--- src/rtl/lfsr_seq_gen.sv ---
// ---------------------------------------------------------------------------
// lfsr_seq_gen
//
// Purpose:
//   Runtime-configurable maximal-length-sequence generator for the DAC
//   excitation path. A Fibonacci LFSR, shifting left with feedback into the
//   LSB, is stepped once per chip. A chip lasts sel_div_i+1 clock cycles.
//   Each period is 2^width_p-1 chips and starts again from the latched seed.
//   The generator runs either for rep_i periods (a burst) or, when rep_i is
//   0, until stop_i is asserted.
//
// Ports:
//   clk          system clock
//   arst         asynchronous active-high reset
//   start_i      single-cycle start request, only honoured while idle
//   stop_i       abort request; while idle it also masks a simultaneous start
//   mask_i       feedback tap mask, latched at start
//   seed_i       initial LFSR state (0 is replaced by all-ones), latched at start
//   sel_div_i    chip length minus one, in clk cycles, latched at start
//   rep_i        periods per burst, 0 = continuous, latched at start
//   sig_o        current chip value (LFSR MSB, 0 when idle)
//   chip_stb_o   pulse on the first clk of every chip
//   period_end_o pulse on the last clk of every complete period
//   busy_o       generator running
//   done_o       pulse on the cycle after the final period of a burst
//   state_o      current LFSR state (debug, 0 when idle)
// ---------------------------------------------------------------------------
module lfsr_seq_gen #(
    parameter int width_p     = 8,
    parameter int div_width_p = 8,
    parameter int rep_width_p = 8
) (
    input  logic                   clk,
    input  logic                   arst,
    input  logic                   start_i,
    input  logic                   stop_i,
    input  logic [width_p-1:0]     mask_i,
    input  logic [width_p-1:0]     seed_i,
    input  logic [div_width_p-1:0] sel_div_i,
    input  logic [rep_width_p-1:0] rep_i,
    output logic                   sig_o,
    output logic                   chip_stb_o,
    output logic                   period_end_o,
    output logic                   busy_o,
    output logic                   done_o,
    output logic [width_p-1:0]     state_o
);

    localparam logic [0:0] st_idle = 1'b0;
    localparam logic [0:0] st_run  = 1'b1;

    // Index of the last chip in a period: 2^width_p-2.
    localparam logic [width_p-1:0] last_chip = {{(width_p-1){1'b1}}, 1'b0};

    logic [0:0]             fsm_q;
    logic [width_p-1:0]     lfsr_q;
    logic [width_p-1:0]     mask_q;
    logic [width_p-1:0]     seed_q;
    logic [div_width_p-1:0] div_q;
    logic [rep_width_p-1:0] rep_q;
    logic [div_width_p-1:0] div_cnt_q;
    logic [width_p-1:0]     chip_cnt_q;
    logic [rep_width_p-1:0] rep_cnt_q;
    logic                   done_q;

    logic                   running;
    logic                   div_wrap;
    logic                   chip_last;
    logic                   feedback;
    logic [rep_width_p-1:0] rep_next;
    logic                   burst_over;
    logic [width_p-1:0]     seed_eff;

    // Decode of the counters and the next-state helpers.
    always_comb begin
        running    = (fsm_q == st_run);
        div_wrap   = (div_cnt_q == div_q);
        chip_last  = (chip_cnt_q == last_chip);
        feedback   = ^(lfsr_q & mask_q);
        rep_next   = rep_cnt_q + 1'b1;
        burst_over = (rep_q != '0) && (rep_next == rep_q);
        // An all-zero seed would lock the register up, so substitute all-ones.
        seed_eff   = (seed_i == '0) ? '1 : seed_i;
    end

    // The LFSR register is cleared whenever the generator is idle, so the
    // chip value and the debug state read 0 outside a run without extra muxing.
    always_comb begin
        busy_o       = running;
        sig_o        = lfsr_q[width_p-1];
        state_o      = lfsr_q;
        chip_stb_o   = running && (div_cnt_q == '0);
        period_end_o = running && div_wrap && chip_last;
        done_o       = done_q;
    end

    // Main sequencer. In IDLE it latches the configuration on start. In RUN
    // the divider is stepped every clk, the LFSR every chip, and at each
    // period boundary the state is reloaded from the seed rather than shifted,
    // so that non-maximal masks still give identical periods.
    always_ff @(posedge clk or posedge arst) begin
        if (arst) begin
            fsm_q      <= st_idle;
            lfsr_q     <= '0;
            mask_q     <= '0;
            seed_q     <= '0;
            div_q      <= '0;
            rep_q      <= '0;
            div_cnt_q  <= '0;
            chip_cnt_q <= '0;
            rep_cnt_q  <= '0;
            done_q     <= 1'b0;
        end else begin
            done_q <= 1'b0;
            case (fsm_q)
                st_idle: begin
                    if (start_i && !stop_i) begin
                        fsm_q      <= st_run;
                        mask_q     <= mask_i;
                        seed_q     <= seed_eff;
                        div_q      <= sel_div_i;
                        rep_q      <= rep_i;
                        lfsr_q     <= seed_eff;
                        div_cnt_q  <= '0;
                        chip_cnt_q <= '0;
                        rep_cnt_q  <= '0;
                    end
                end
                st_run: begin
                    if (stop_i) begin
                        fsm_q      <= st_idle;
                        lfsr_q     <= '0;
                        div_cnt_q  <= '0;
                        chip_cnt_q <= '0;
                        rep_cnt_q  <= '0;
                    end else if (!div_wrap) begin
                        div_cnt_q <= div_cnt_q + 1'b1;
                    end else begin
                        div_cnt_q <= '0;
                        if (!chip_last) begin
                            chip_cnt_q <= chip_cnt_q + 1'b1;
                            lfsr_q     <= {lfsr_q[width_p-2:0], feedback};
                        end else begin
                            chip_cnt_q <= '0;
                            if (burst_over) begin
                                fsm_q     <= st_idle;
                                lfsr_q    <= '0;
                                rep_cnt_q <= '0;
                                done_q    <= 1'b1;
                            end else begin
                                lfsr_q    <= seed_q;
                                rep_cnt_q <= rep_next;
                            end
                        end
                    end
                end
                default: begin
                    fsm_q <= st_idle;
                end
            endcase
        end
    end

endmodule

--- config.mk ---
export PLATFORM = asap7
export DESIGN_NAME = lfsr_seq_gen
export DESIGN_NICKNAME = d
export VERILOG_FILES = /design/src/rtl/lfsr_seq_gen.sv
export SDC_FILE = /design/constraint.sdc
export NUM_CORES = 1
export LEC_CHECK = 0
export BUFFER_PORTS_ARGS = -buffer_cell BUFx2_ASAP7_75t_R
export CAP_MARGIN = 20
export CORE_MARGIN = 2.5
export CORE_UTILIZATION = 35
export CORNER = TC
export DETAILED_ROUTE_END_ITERATION = 16
export GPL_ROUTABILITY_DRIVEN = 0
export PLACE_DENSITY_LB_ADDON = 0.15
export SYNTH_ARGS = -nofsm -noshare
export SYNTH_HDL_FRONTEND = slang
export SYNTH_SLANG_ARGS = --single-unit
export TNS_END_PERCENT = 5
--- constraint.sdc ---
# times in ps, capacitances in fF
create_clock -name clk -period 440 [get_ports clk]
set_input_delay 66 -clock clk [delete_from_list [all_inputs] [get_ports clk]]
set_output_delay 66 -clock clk [all_outputs]
set_load 3 [all_outputs]
==> Word level (Yosys, flattened, before mapping) <==
Index checks and enable logic that the tools add are counted.
{ "word_totals": {"output_inout_bits": 13, "inputBits": 36, "register_bits": 66, "wordCells": 65} }
{ "op_classes": {"n_mux": 31, "add_sub_neg": 3, "bitwise": 2, "reduce_logical": 13, "eq_ne": 6} }
{ "op_table": {"columns": ["operator", "n"], "rows": [
  ["8-bit two-way mux", 16],
  ["8-bit case mux with 2 select lines", 4],
  ["8-bit by 1-bit adder with 8-bit output, second input constant", 3],
  ["8-bit equality test", 2],
  ["8-bit zero test", 2],
  ["1-bit two-way mux", 10],
  ["8-bit bitwise AND", 1],
  ["8-bit equality test, second input constant", 1],
  ["8-bit nonzero test", 1],
  ["8-bit XOR reduction", 1],
  ["3-bit by 2-bit != test with 1-bit output, second input constant", 2],
  ["1-bit logical AND", 5],
  ["2-bit AND reduction", 2],
  ["3-bit AND reduction", 1],
  ["2-bit != test, second input constant", 1],
  ["1-bit case mux with 2 select lines", 1],
  ["1-bit zero test", 1],
  ["1-bit inverter", 1]
]} }

==> Longest topological paths before layout <==
Gate-level depths: netlist (run 1).
{ "logic_depth": {"ltp_word": 8, "depth_mapped": 9, "ltp_nobuf": 6} }

==> Worst setup path after synthesis (run 1) <==
Ideal clock, no wire load.
{ "synth_path": {"path_kind": "reg2reg", "from": "register div_cnt_q[0]", "to": "register chip_cnt_q[6]", "path_slack_ps": 98.8, "period_less_slack_ps": 341.2, "arrival_time_ps": 322.5, "path_stages_with_launch": 8, "setup_time_ps": 18.8, "t_required_ps": 421.2, "n_path_buf": 1, "cell_sequence": "DFFASRHQNx1 -> XOR2x2 -> OR4x1 -> OA21x2 -> BUFx2 -> OR4x1 -> XOR2x2 -> AND2x2"} }
{ "synth_between": {"elab_chain_len": 3} }
{ "synth_lines": {"columns": ["item", "line_no", "source"], "rows": [
  ["start, declared", "61", "logic [div_width_p-1:0] div_cnt_q;"],
  ["start signal, assigned", "137", "div_cnt_q <= div_cnt_q + 1'b1;"],
  ["8-bit equality test", "77", "div_wrap = (div_cnt_q == div_q);"],
  ["3-bit by 2-bit != test with 1-bit output (no line)", null, null],
  ["2-bit AND reduction (no line)", null, null],
  ["end signal, assigned", "141", "chip_cnt_q <= chip_cnt_q + 1'b1;"],
  ["end, declared", "62", "logic [width_p-1:0] chip_cnt_q;"]
]} }
Every way passes these cells.
A chain may end at the register's enable or synchronous reset.

==> Worst setup path after layout (run 1) <==
{ "layout_path": {"from": "register chip_cnt_q[3]", "to": "output period_end_o"} }
{ "layout_between": {"elab_chain_len": 2} }
{ "layout_lines": {"columns": ["item", "line_no", "source"], "rows": [
  ["8-bit equality test", "78", "chip_last = (chip_cnt_q == last_chip);"],
  ["1-bit logical AND", "93", "period_end_o = running && div_wrap && chip_last;"],
  ["end, declared", "43", "output logic period_end_o,"]
]} }
Every way passes these cells.

==> results_dict.tcl, run 1 <==
set metrics [dict create \
    ys_ff_latch 66 \
    skew_ps 4.16 \
    timing.rr.end "rep_cnt_q[1]" \
    final_cell_area_sq_um 67.1 \
    ant_nets 0 \
    die_area_sq_um 318 \
    numCtsBuffers 9 \
    relSlewSlack 0.359 \
    rrSetupSlack_ps 70 \
    wl_m2_microns 526 \
    row_count 46 \
    cp_max_fo 11 \
    synth_top_area_share 0.435 \
    setup.worst_path.end "period_end_o" \
    io_buffers 48 \
    dr.pass1.iters 3 \
    p_comb_frac 0.340 \
    viasPerCell 6.55 \
    cts_tree "done" \
    yosysTopAreaCell "DFFASRHQNx1" \
    clockRootBuffer "BUFx4" \
    worst_pin_slew_ps 205 \
    fill_cells 835 \
    post-route-drc-count 0 \
    grt_max_degree 67 \
    async_reset_ff_frac 1.00 \
    diodes 0 \
    clock.fmax_ghz 2.62 \
    die_h_microns 17.8 \
    p_seq_frac 0.397 \
    drive_gt1_frac 0.356 \
    drv_slew 0 \
    path_class "register to output port" \
    synth.distinct_cells 33 \
    clk_pin_slew_ps 22 \
    post-route-util 0.424 \
    min_period_over_period 0.867 \
    num_io_pins 49 \
    hold_buffers 0 \
    intPower_uw 339 \
    start_util 0.364 \
    cp_data_required_time_ps 374 \
    power.leakage_nw 45.1 \
    reg2reg_from "rep_cnt_q[0]" \
    start_kind "register" \
    ys_top_cells_by_area "DFFASRHQNx1, OA21x2, NAND2x1, XOR2x2, AND3x1" \
    startpoint "chip_cnt_q[3]" \
    ys_seq_area_frac 0.435 \
    post_dp_cell_area_sq_um 65.3 \
    outcome "completed" \
    num_vias 3969 \
    hp-class "input port to register" \
    core-area_sq_um 158 \
    syn-instance-count 402 \
    layout_setup_ws_ps 58.5 \
    synthToLayoutAreaGrowth_pct 16.5 \
    hold_violations 0 \
    wire_per_inst_microns 2.06 \
    worstPathCellList "OR5x1 -> NOR3x1 -> AND3x1 -> BUFx2" \
    track_usage 0.0475 \
    irDropWorstVdd_mv 2.03 \
    hpwlAfterDp_microns 930 \
    multi_input_area_sq_um 29.0 \
    regArea_sq_um 25.0 \
    r2r.worst_path.cells 6 \
    yosys_warnings 1 \
    cts_max_path_buffers 2 \
    critPathArrivalTime_ps 315 \
    overflow 0 \
    avgSynthCellArea_sq_um 0.143 \
    cts_resized 0 \
    rsz0062_at_grt "false" \
    cp_slowest_cell "DFFASRHQNx1" \
    netSwitchingPower_uw 169 \
    tns_ps 0 \
    swShare 0.332 \
    cts_setup_buffers 0 \
    clock_sinks 66 \
    finalNetCount 546 \
    synth_top_flop_cell "DFFASRHQNx1" \
    wl_m3_microns 562 \
    p_per_area_nw_per_um2 7570 \
    synth_most_common_cell "DFFASRHQNx1" \
    worst_hold_slack_ps 23.6 \
    totalWireLength_microns 1250 \
    max_stage_delay_ps 79 \
    wl_m4_microns 101 \
    grt_first_pass_wirelength_microns 1940 \
    pwr-share-clk 0.263 \
    die_x_microns 17.8 \
    synthTopCellsByCount "DFFASRHQNx1, OA21x2, INVx1, NAND2x1, AND3x1" \
    crit_path_end_kind "output port" \
    drt_first_iter_violations 96 \
    setup_viol 0 \
    min_period_ps 381 \
    cap_viol_max_count 0 \
    syn_area_sq_um 57.6 \
    htreeDepth 3 \
    insertion_delay_ps 63 \
    first_global_vias 3585 \
    post-place-ws_ps 77.8 \
]
## final cells by class
| class | count | area share |
|---|---|---|
| timing repair buffer | 53 | 0.0587 |
| tap | 92 | 0.0400 |
| clock buffer | 14 | 0.0257 |
| tie | 66 | 0.0430 |
| clock inverter | 1 | 0.00109 |
| inverter | 40 | 0.0263 |
| sequential | 66 | 0.373 |
| multi-input combinational | 274 | 0.432 |
## layer usage
metal | GRT usage | up-vias | part of all wire
M1 | - | 1515 | -
M2 | 0.112 | 2225 | 0.42
M3 | 0.0826 | 179 | 0.45
M4 | 0.0198 | 50 | 0.081
M5 | 0.0202 | 0 | 0.044
M6 | 0 | 0 | 0
M7 | 0 | - | 0
## registers in the layout, indices dropped and copies added, names as in the netlist
name        cells
mask_q          8
rep_cnt_q       8
state_o         8
div_cnt_q       8
done_o          1
busy_o          1
rep_q           8
seed_q          8
chip_cnt_q      8
div_q           8
## power groups by stage
stage | Sequential [mW] | Clock [mW] | Combinational (mW)
after floorplan | 0.199 | 0 | 0.151
after detailed placement | 0.206 | 0 | 0.174
final | 0.202 | 0.134 | 0.173
after global placement | 0.206 | 0 | 0.173
after CTS | 0.202 | 0.136 | 0.174
after global routing | 0.204 | 0.143 | 0.182
## kinds of logic (layout without fill, tap and decap cells)
group	Yosys count	after routing	synth area share
simple gates	141	141	0.225
xor+xnor	28	28	0.0785
compound gates	105	105	0.200
flops	66	66	0.435
other cells	1	66	0.000760
buf+inv	61	108	0.0610
## worst min path at each step
stage,depth (start not counted),slack (ps),endpoint,startpoint
2_1_floorplan,1,63,chip_cnt_q[3],chip_cnt_q[3]
3_3_place_gp,1,69,chip_cnt_q[3],chip_cnt_q[3]
3_5_place_dp,1,68,chip_cnt_q[3],chip_cnt_q[3]
4_1_cts,2,21,rep_q[7],rep_i[7]
5_1_grt,2,17,rep_q[1],rep_i[1]
6_report,2,24,div_q[6],sel_div_i[6]
## worst max-delay path: cells and delay by family, from the launching register on
kind                   cells  cell delay (ps)
buffers and inverters      1               26
DFF                        1               79
and+or+nand+nor            3              147
## cells in the final DEF (no fill, tap or decap), drive strengths merged
master	count
NOR3	3
AO21	17
AO22	6
TIEHI	66
AND2	10
OAI21	14
OA22	1
AOI21	7
AO221	4
XOR2	16
BUF	67
INV	41
OAI22	1
AND5	1
OA211	2
OR3	19
NAND2	31
AND4	5
OA31	1
OA21	52
OR4	10
NOR2	17
AND3	29
DFFASRHQN	66
OR2	11
XNOR2	12
OR5	5
## stage by stage
| step | total power [mW] | cells |
|---|---|---|
| after floorplan | 0.350 | 467 |
| after global placement | 0.379 | 591 |
| after global routing | 0.528 | 606 |
| after CTS | 0.512 | 606 |
| after detailed placement | 0.379 | 591 |
| final | 0.508 | 606 |
(Power assumes the default switching activity.)
==> run 2, diff against run 1 <==
--- a/config.mk
+++ b/config.mk
@@ -5,6 +5,7 @@
 export SDC_FILE = /design/constraint.sdc
 export NUM_CORES = 1
 export LEC_CHECK = 0
+export ABC_AREA = 1
 export BUFFER_PORTS_ARGS = -buffer_cell BUFx2_ASAP7_75t_R
 export CAP_MARGIN = 20
 export CORE_MARGIN = 2.5
==> run 2 against run 1 <==
Compared with the run above: critical path depth increased by 1; hold slack worse by 2.9 ps; clock-buffer cell count grew 1; die area rose by 0.92%; sequential power rose by 8%; fmax is 1.4% lower; via count is 4.3% lower; clock power up 10%; critical path type unchanged.
==> results_dict.tcl, run 2 <==
set metrics [dict create \
    synthTopCellsByCount "DFFASRHQNx1, NOR2x1, INVx1, AO21x1, NAND2x1" \
    numCtsBuffers 9 \
    p_seq_frac 0.378 \
    wl_m2_microns 496 \
    synth_top_area_share 0.429 \
    async_reset_ff_frac 1.00 \
    num_io_pins 49 \
    diodes 0 \
    start_kind "register" \
    path_class "register to output port" \
    pwr-share-clk 0.257 \
    io_buffers 48 \
    ys_top_cells_by_area "DFFASRHQNx1, NOR2x1, AO21x1, NAND2x1, INVx1" \
    netSwitchingPower_uw 208 \
    cts_resized 0 \
    hold_buffers 0 \
    relSlewSlack 0.420 \
    fin_cells 634 \
    final_cell_area_sq_um 68.9 \
    num_vias 3799 \
    overflow 0 \
    htreeDepth 3 \
    die_x_microns 17.9 \
    viasPerCell 5.99 \
    critPathArrivalTime_ps 321 \
    hp-class "input port to register" \
    synth.distinct_cells 32 \
    crit_path_end_kind "output port" \
    grt_first_pass_wirelength_microns 1850 \
    yosys_warnings 1 \
    syn-instance-count 419 \
    power.leakage_nw 43.4 \
    hpwlAfterDp_microns 886 \
    insertion_delay_ps 63 \
    cap_viol_max_count 0 \
    ys_seq_area_frac 0.429 \
    first_global_vias 3547 \
    p_per_area_nw_per_um2 8380 \
    ys_ff_latch 66 \
    rsz0062_at_grt "false" \
    yosysTopAreaCell "DFFASRHQNx1" \
    cp_data_required_time_ps 374 \
    skew_ps 4.43 \
    min_period_ps 387 \
    die_area_sq_um 321 \
    die_h_microns 17.9 \
    cts_tree "done" \
    synth_most_common_cell "DFFASRHQNx1" \
    core-area_sq_um 163 \
    synthToLayoutAreaGrowth_pct 18.1 \
    clockRootBuffer "BUFx4" \
    cp_max_fo 10 \
    dr.pass1.iters 4 \
    p_comb_frac 0.365 \
    cts_max_path_buffers 2 \
    outcome "completed" \
    wire_per_inst_microns 1.84 \
    clk_pin_slew_ps 23 \
    setup_viol 0 \
    drt_first_iter_violations 107 \
    min_period_over_period 0.880 \
    grt_max_degree 39 \
    synth_top_flop_cell "DFFASRHQNx1" \
    track_usage 0.0447 \
    dp_cells 619 \
    tns_ps 0 \
    drive_gt1_frac 0.267 \
    cts_setup_buffers 0 \
    post_dp_cell_area_sq_um 66.8 \
    wl_m4_microns 82 \
    swShare 0.361 \
    finalNetCount 572 \
    wl_m3_microns 527 \
    post-route-drc-count 0 \
    irDropWorstVdd_mv 1.92 \
    avgSynthCellArea_sq_um 0.139 \
    clock_sinks 66 \
    hold_violations 0 \
    ant_nets 0 \
    worst_hold_slack_ps 20.7 \
    totalWireLength_microns 1170 \
    worst_pin_slew_ps 186 \
    clock.fmax_ghz 2.58 \
    syn_area_sq_um 58.3 \
    final_cell_mix "DFFASRHQNx1, TIEHIx1, NOR2x1" \
    drv_slew 0 \
    intPower_uw 369 \
    report.power.total_uw 577 \
    row_count 47 \
    start_util 0.357 \
]
[run 2: changes by cell type after synthesis, moves of 9 or more]
| cell | before | now |
|---|---|---|
| AND2x2 | 10 | 25 |
| AND3x1 | 28 | 17 |
| OA21x2 | 52 | 17 |
| NOR2x1 | 17 | 59 |
| AOI211x1 | 0 | 9 |
| INVx1 | 40 | 56 |
| OR3x1 | 19 | 5 |
| AO21x1 | 11 | 42 |
| AOI21x1 | 7 | 19 |
| OR2x2 | 11 | 1 |
[run 2: area by class of cell]
type | count | area [sq um]
clock buffer | 15 | 2.03
fill | 874 | 94.2
inverter | 57 | 2.52
multi-input combinational | 279 | 29.3
sequential | 66 | 25.0
tap | 94 | 2.74
tie | 66 | 2.89
timing repair buffer | 57 | 4.34
[run 2: through the flow]
stage	worst slack (ps)	utilization
after global placement	73.4	0.410
after global routing	35.9	0.422
after CTS	46.2	0.422
after detailed placement	69.6	0.410
after floorplan	87.8	-
final	52.9	0.422
[run 2: path summary, 6_finish.rpt]
path / depth (start not counted) / from / slack (ps) / to
min in group asynchronous: 2 / arst / 36 / mask_q[6]
max in group asynchronous: 3 / arst / 294 / div_cnt_q[1]
hold reg to reg: 1 / chip_cnt_q[6] / 62 / chip_cnt_q[6]
setup reg to reg: 11 / rep_cnt_q[0] / 68 / state_o[2]
setup / recovery: 5 / chip_cnt_q[4] / 53 / period_end_o
hold / removal: 2 / rep_i[3] / 21 / rep_q[3]
[run 2: worst max-delay path, stage by stage (launching register included)]
cell and delay (ps):
DFFASRHQNx1 75, OR4x1 53, NOR2x1 44, AND3x1 40, AND2x2 23, BUFx2 23
[run 2: cell families after synthesis]
kind of cell    Yosys count  share of synthesized area
compound gates           98                      0.181
buf+inv                  73                     0.0673
flops                    66                      0.429
xor+xnor                 24                     0.0665
other cells               1                   0.000750
simple gates            157                      0.255
[run 2: power groups by stage]
stage | sequential, mW | clock (mW) | combinational [mW]
3_5_place_dp | 0.223 | 0 | 0.212
4_1_cts | 0.219 | 0.150 | 0.213
2_1_floorplan | 0.217 | 0 | 0.185
3_3_place_gp | 0.223 | 0 | 0.211
5_1_grt | 0.221 | 0.157 | 0.223
6_report | 0.218 | 0.148 | 0.211
[run 2: per-layer routing]
| layer | track usage | vias to the layer above | share of wire |
|---|---|---|---|
| M5 | 0.0195 | 0 | 0.050 |
| M2 | 0.100 | 2121 | 0.43 |
| M1 | - | 1506 | - |
| M3 | 0.0804 | 126 | 0.45 |
| M6 | 0 | 0 | 0 |
| M7 | 0 | - | 0 |
| M4 | 0.0198 | 46 | 0.070 |
==> run 3, diff against run 2 <==
--- a/config.mk
+++ b/config.mk
@@ -9,10 +9,11 @@
 export BUFFER_PORTS_ARGS = -buffer_cell BUFx2_ASAP7_75t_R
 export CAP_MARGIN = 20
 export CORE_MARGIN = 2.5
-export CORE_UTILIZATION = 35
+export CORE_UTILIZATION = 39
 export CORNER = TC
 export DETAILED_ROUTE_END_ITERATION = 16
 export GPL_ROUTABILITY_DRIVEN = 0
+export HOLD_SLACK_MARGIN = 6.0
 export PLACE_DENSITY_LB_ADDON = 0.15
 export SYNTH_ARGS = -nofsm -noshare
 export SYNTH_HDL_FRONTEND = slang
==> run 3 against run 2 <==
Compared with the run above: wire length is 2.6% lower; design area is 1.0% lower; sequential power hardly changed; core utilization is 5.0 points higher; sequential cell count stayed put; highest routed layer unchanged; hold slack worse by 0.84 ps; via count is 0.21% lower; cell count is 0.95% lower; clock-buffer cell count is 5 lower; setup slack worse by 2.0 ps; fmax is 0.50% lower; sequential share of layout area is 0.37 points higher.
==> results_dict.tcl, run 3 (synthesis results as in run 2) <==
set metrics [dict create \
    track_usage 0.0476 \
    outcome "completed" \
    crit_path_end_kind "output port" \
    insertion_delay_ps 64 \
    hp-class "input port to register" \
    irDropWorstVdd_mv 1.55 \
    critPathArrivalTime_ps 323 \
    grt_first_pass_wirelength_microns 1810 \
    htreeDepth 3 \
    diodes 0 \
    final_cell_mix "DFFASRHQNx1, TIEHIx1, NOR2x1" \
    start_util 0.404 \
    fin_cells 628 \
    io_buffers 48 \
    numCtsBuffers 9 \
    relSlewSlack 0.265 \
    drv_slew 0 \
    power.leakage_nw 42.5 \
    viasPerCell 6.04 \
    post_dp_cell_area_sq_um 66.6 \
    drive_gt1_frac 0.267 \
    core-area_sq_um 144 \
    rsz0062_at_grt "false" \
    min_period_over_period 0.884 \
    grt_max_degree 67 \
    clockRootBuffer "BUFx4" \
    totalWireLength_microns 1140 \
    dp_cells 612 \
    dr.pass1.iters 4 \
    clock.fmax_ghz 2.57 \
    overflow 0 \
    cts_resized 0 \
    skew_ps 4.10 \
    hpwlAfterDp_microns 862 \
    hold_violations 0 \
    die_x_microns 17.2 \
    clock_sinks 66 \
    post-route-util 0.472 \
    final_cell_area_sq_um 68.2 \
    p_per_area_nw_per_um2 8050 \
    start_kind "register" \
    cp_data_required_time_ps 374 \
    die_h_microns 17.2 \
    first_global_vias 3589 \
    cts_setup_buffers 0 \
    cp_max_fo 10 \
    clk_pin_slew_ps 23 \
    die_area_sq_um 297 \
    synthToLayoutAreaGrowth_pct 16.9 \
    num_vias 3791 \
    num_io_pins 49 \
    row_count 44 \
    cts_tree "done" \
    worst_pin_slew_ps 235 \
    post-route-drc-count 0 \
    setup_viol 0 \
    r2r.worst_path.cells 11 \
    drt_first_iter_violations 58 \
    wire_per_inst_microns 1.81 \
    finalNetCount 571 \
    cap_viol_max_count 0 \
    cts_max_path_buffers 2 \
    tns_ps 0 \
    whs_path_depth 2 \
    hold_buffers 0 \
    ant_nets 0 \
    min_period_ps 389 \
    path_class "register to output port" \
]
==> run 3: critical path, stage by stage (launching register included) <==
cell,delay [ps]
DFFASRHQNx1,75
OR4x1,52
NOR2x1,45
AND3x1,39
AND2x2,24
BUFx2,23
==> run 3: path summary, 6_finish.rpt <==
path | from | endpoint | slack (ps)
max | chip_cnt_q[4] | period_end_o | 51
min | rep_i[2] | rep_q[2] | 20
max reg2reg | rep_cnt_q[0] | state_o[1] | 67
min reg2reg | chip_cnt_q[6] | chip_cnt_q[6] | 62
max in group asynchronous | arst | seed_q[2] | 326
min in group asynchronous | arst | seed_q[6] | 47
==> run 3: power breakdown <==
part	internal [mW]	leakage, nW	switching [mW]
sequential	0.183	10.9	0.0350
clock	0.0521	1.92	0.0692
combinational	0.0999	29.7	0.110
==> run 3: stage by stage <==
stage                     hold WS (ps)  total power [mW]  worst slack (ps)
after detailed placement          63.6             0.434              65.7
final                             19.8             0.549              51.0
after floorplan                   59.1             0.402              87.8
after global routing              13.6             0.574              34.8
after global placement            63.5             0.433              68.5
after CTS                         16.7             0.555              45.2
==> run 3: area by class of cell <==
cell class                 count  area (sq um)
tap                           88          2.57
inverter                      57          2.52
clock buffer                  10          1.12
clock inverter                 6         0.481
fill                         791          76.2
multi-input combinational    279          29.3
timing repair buffer          56          4.26
sequential                    66          25.0
tie                           66          2.89
==> run 3: metal layers <==
layer | routed length, microns | vias to the layer above | track usage
M1 | - | 1505 | -
M2 | 456 | 2092 | 0.103
M3 | 533 | 149 | 0.0880
M4 | 101 | 45 | 0.0232
M5 | 43 | 0 | 0.0185
M6 | 0 | 0 | 0
M7 | 0 | - | 0
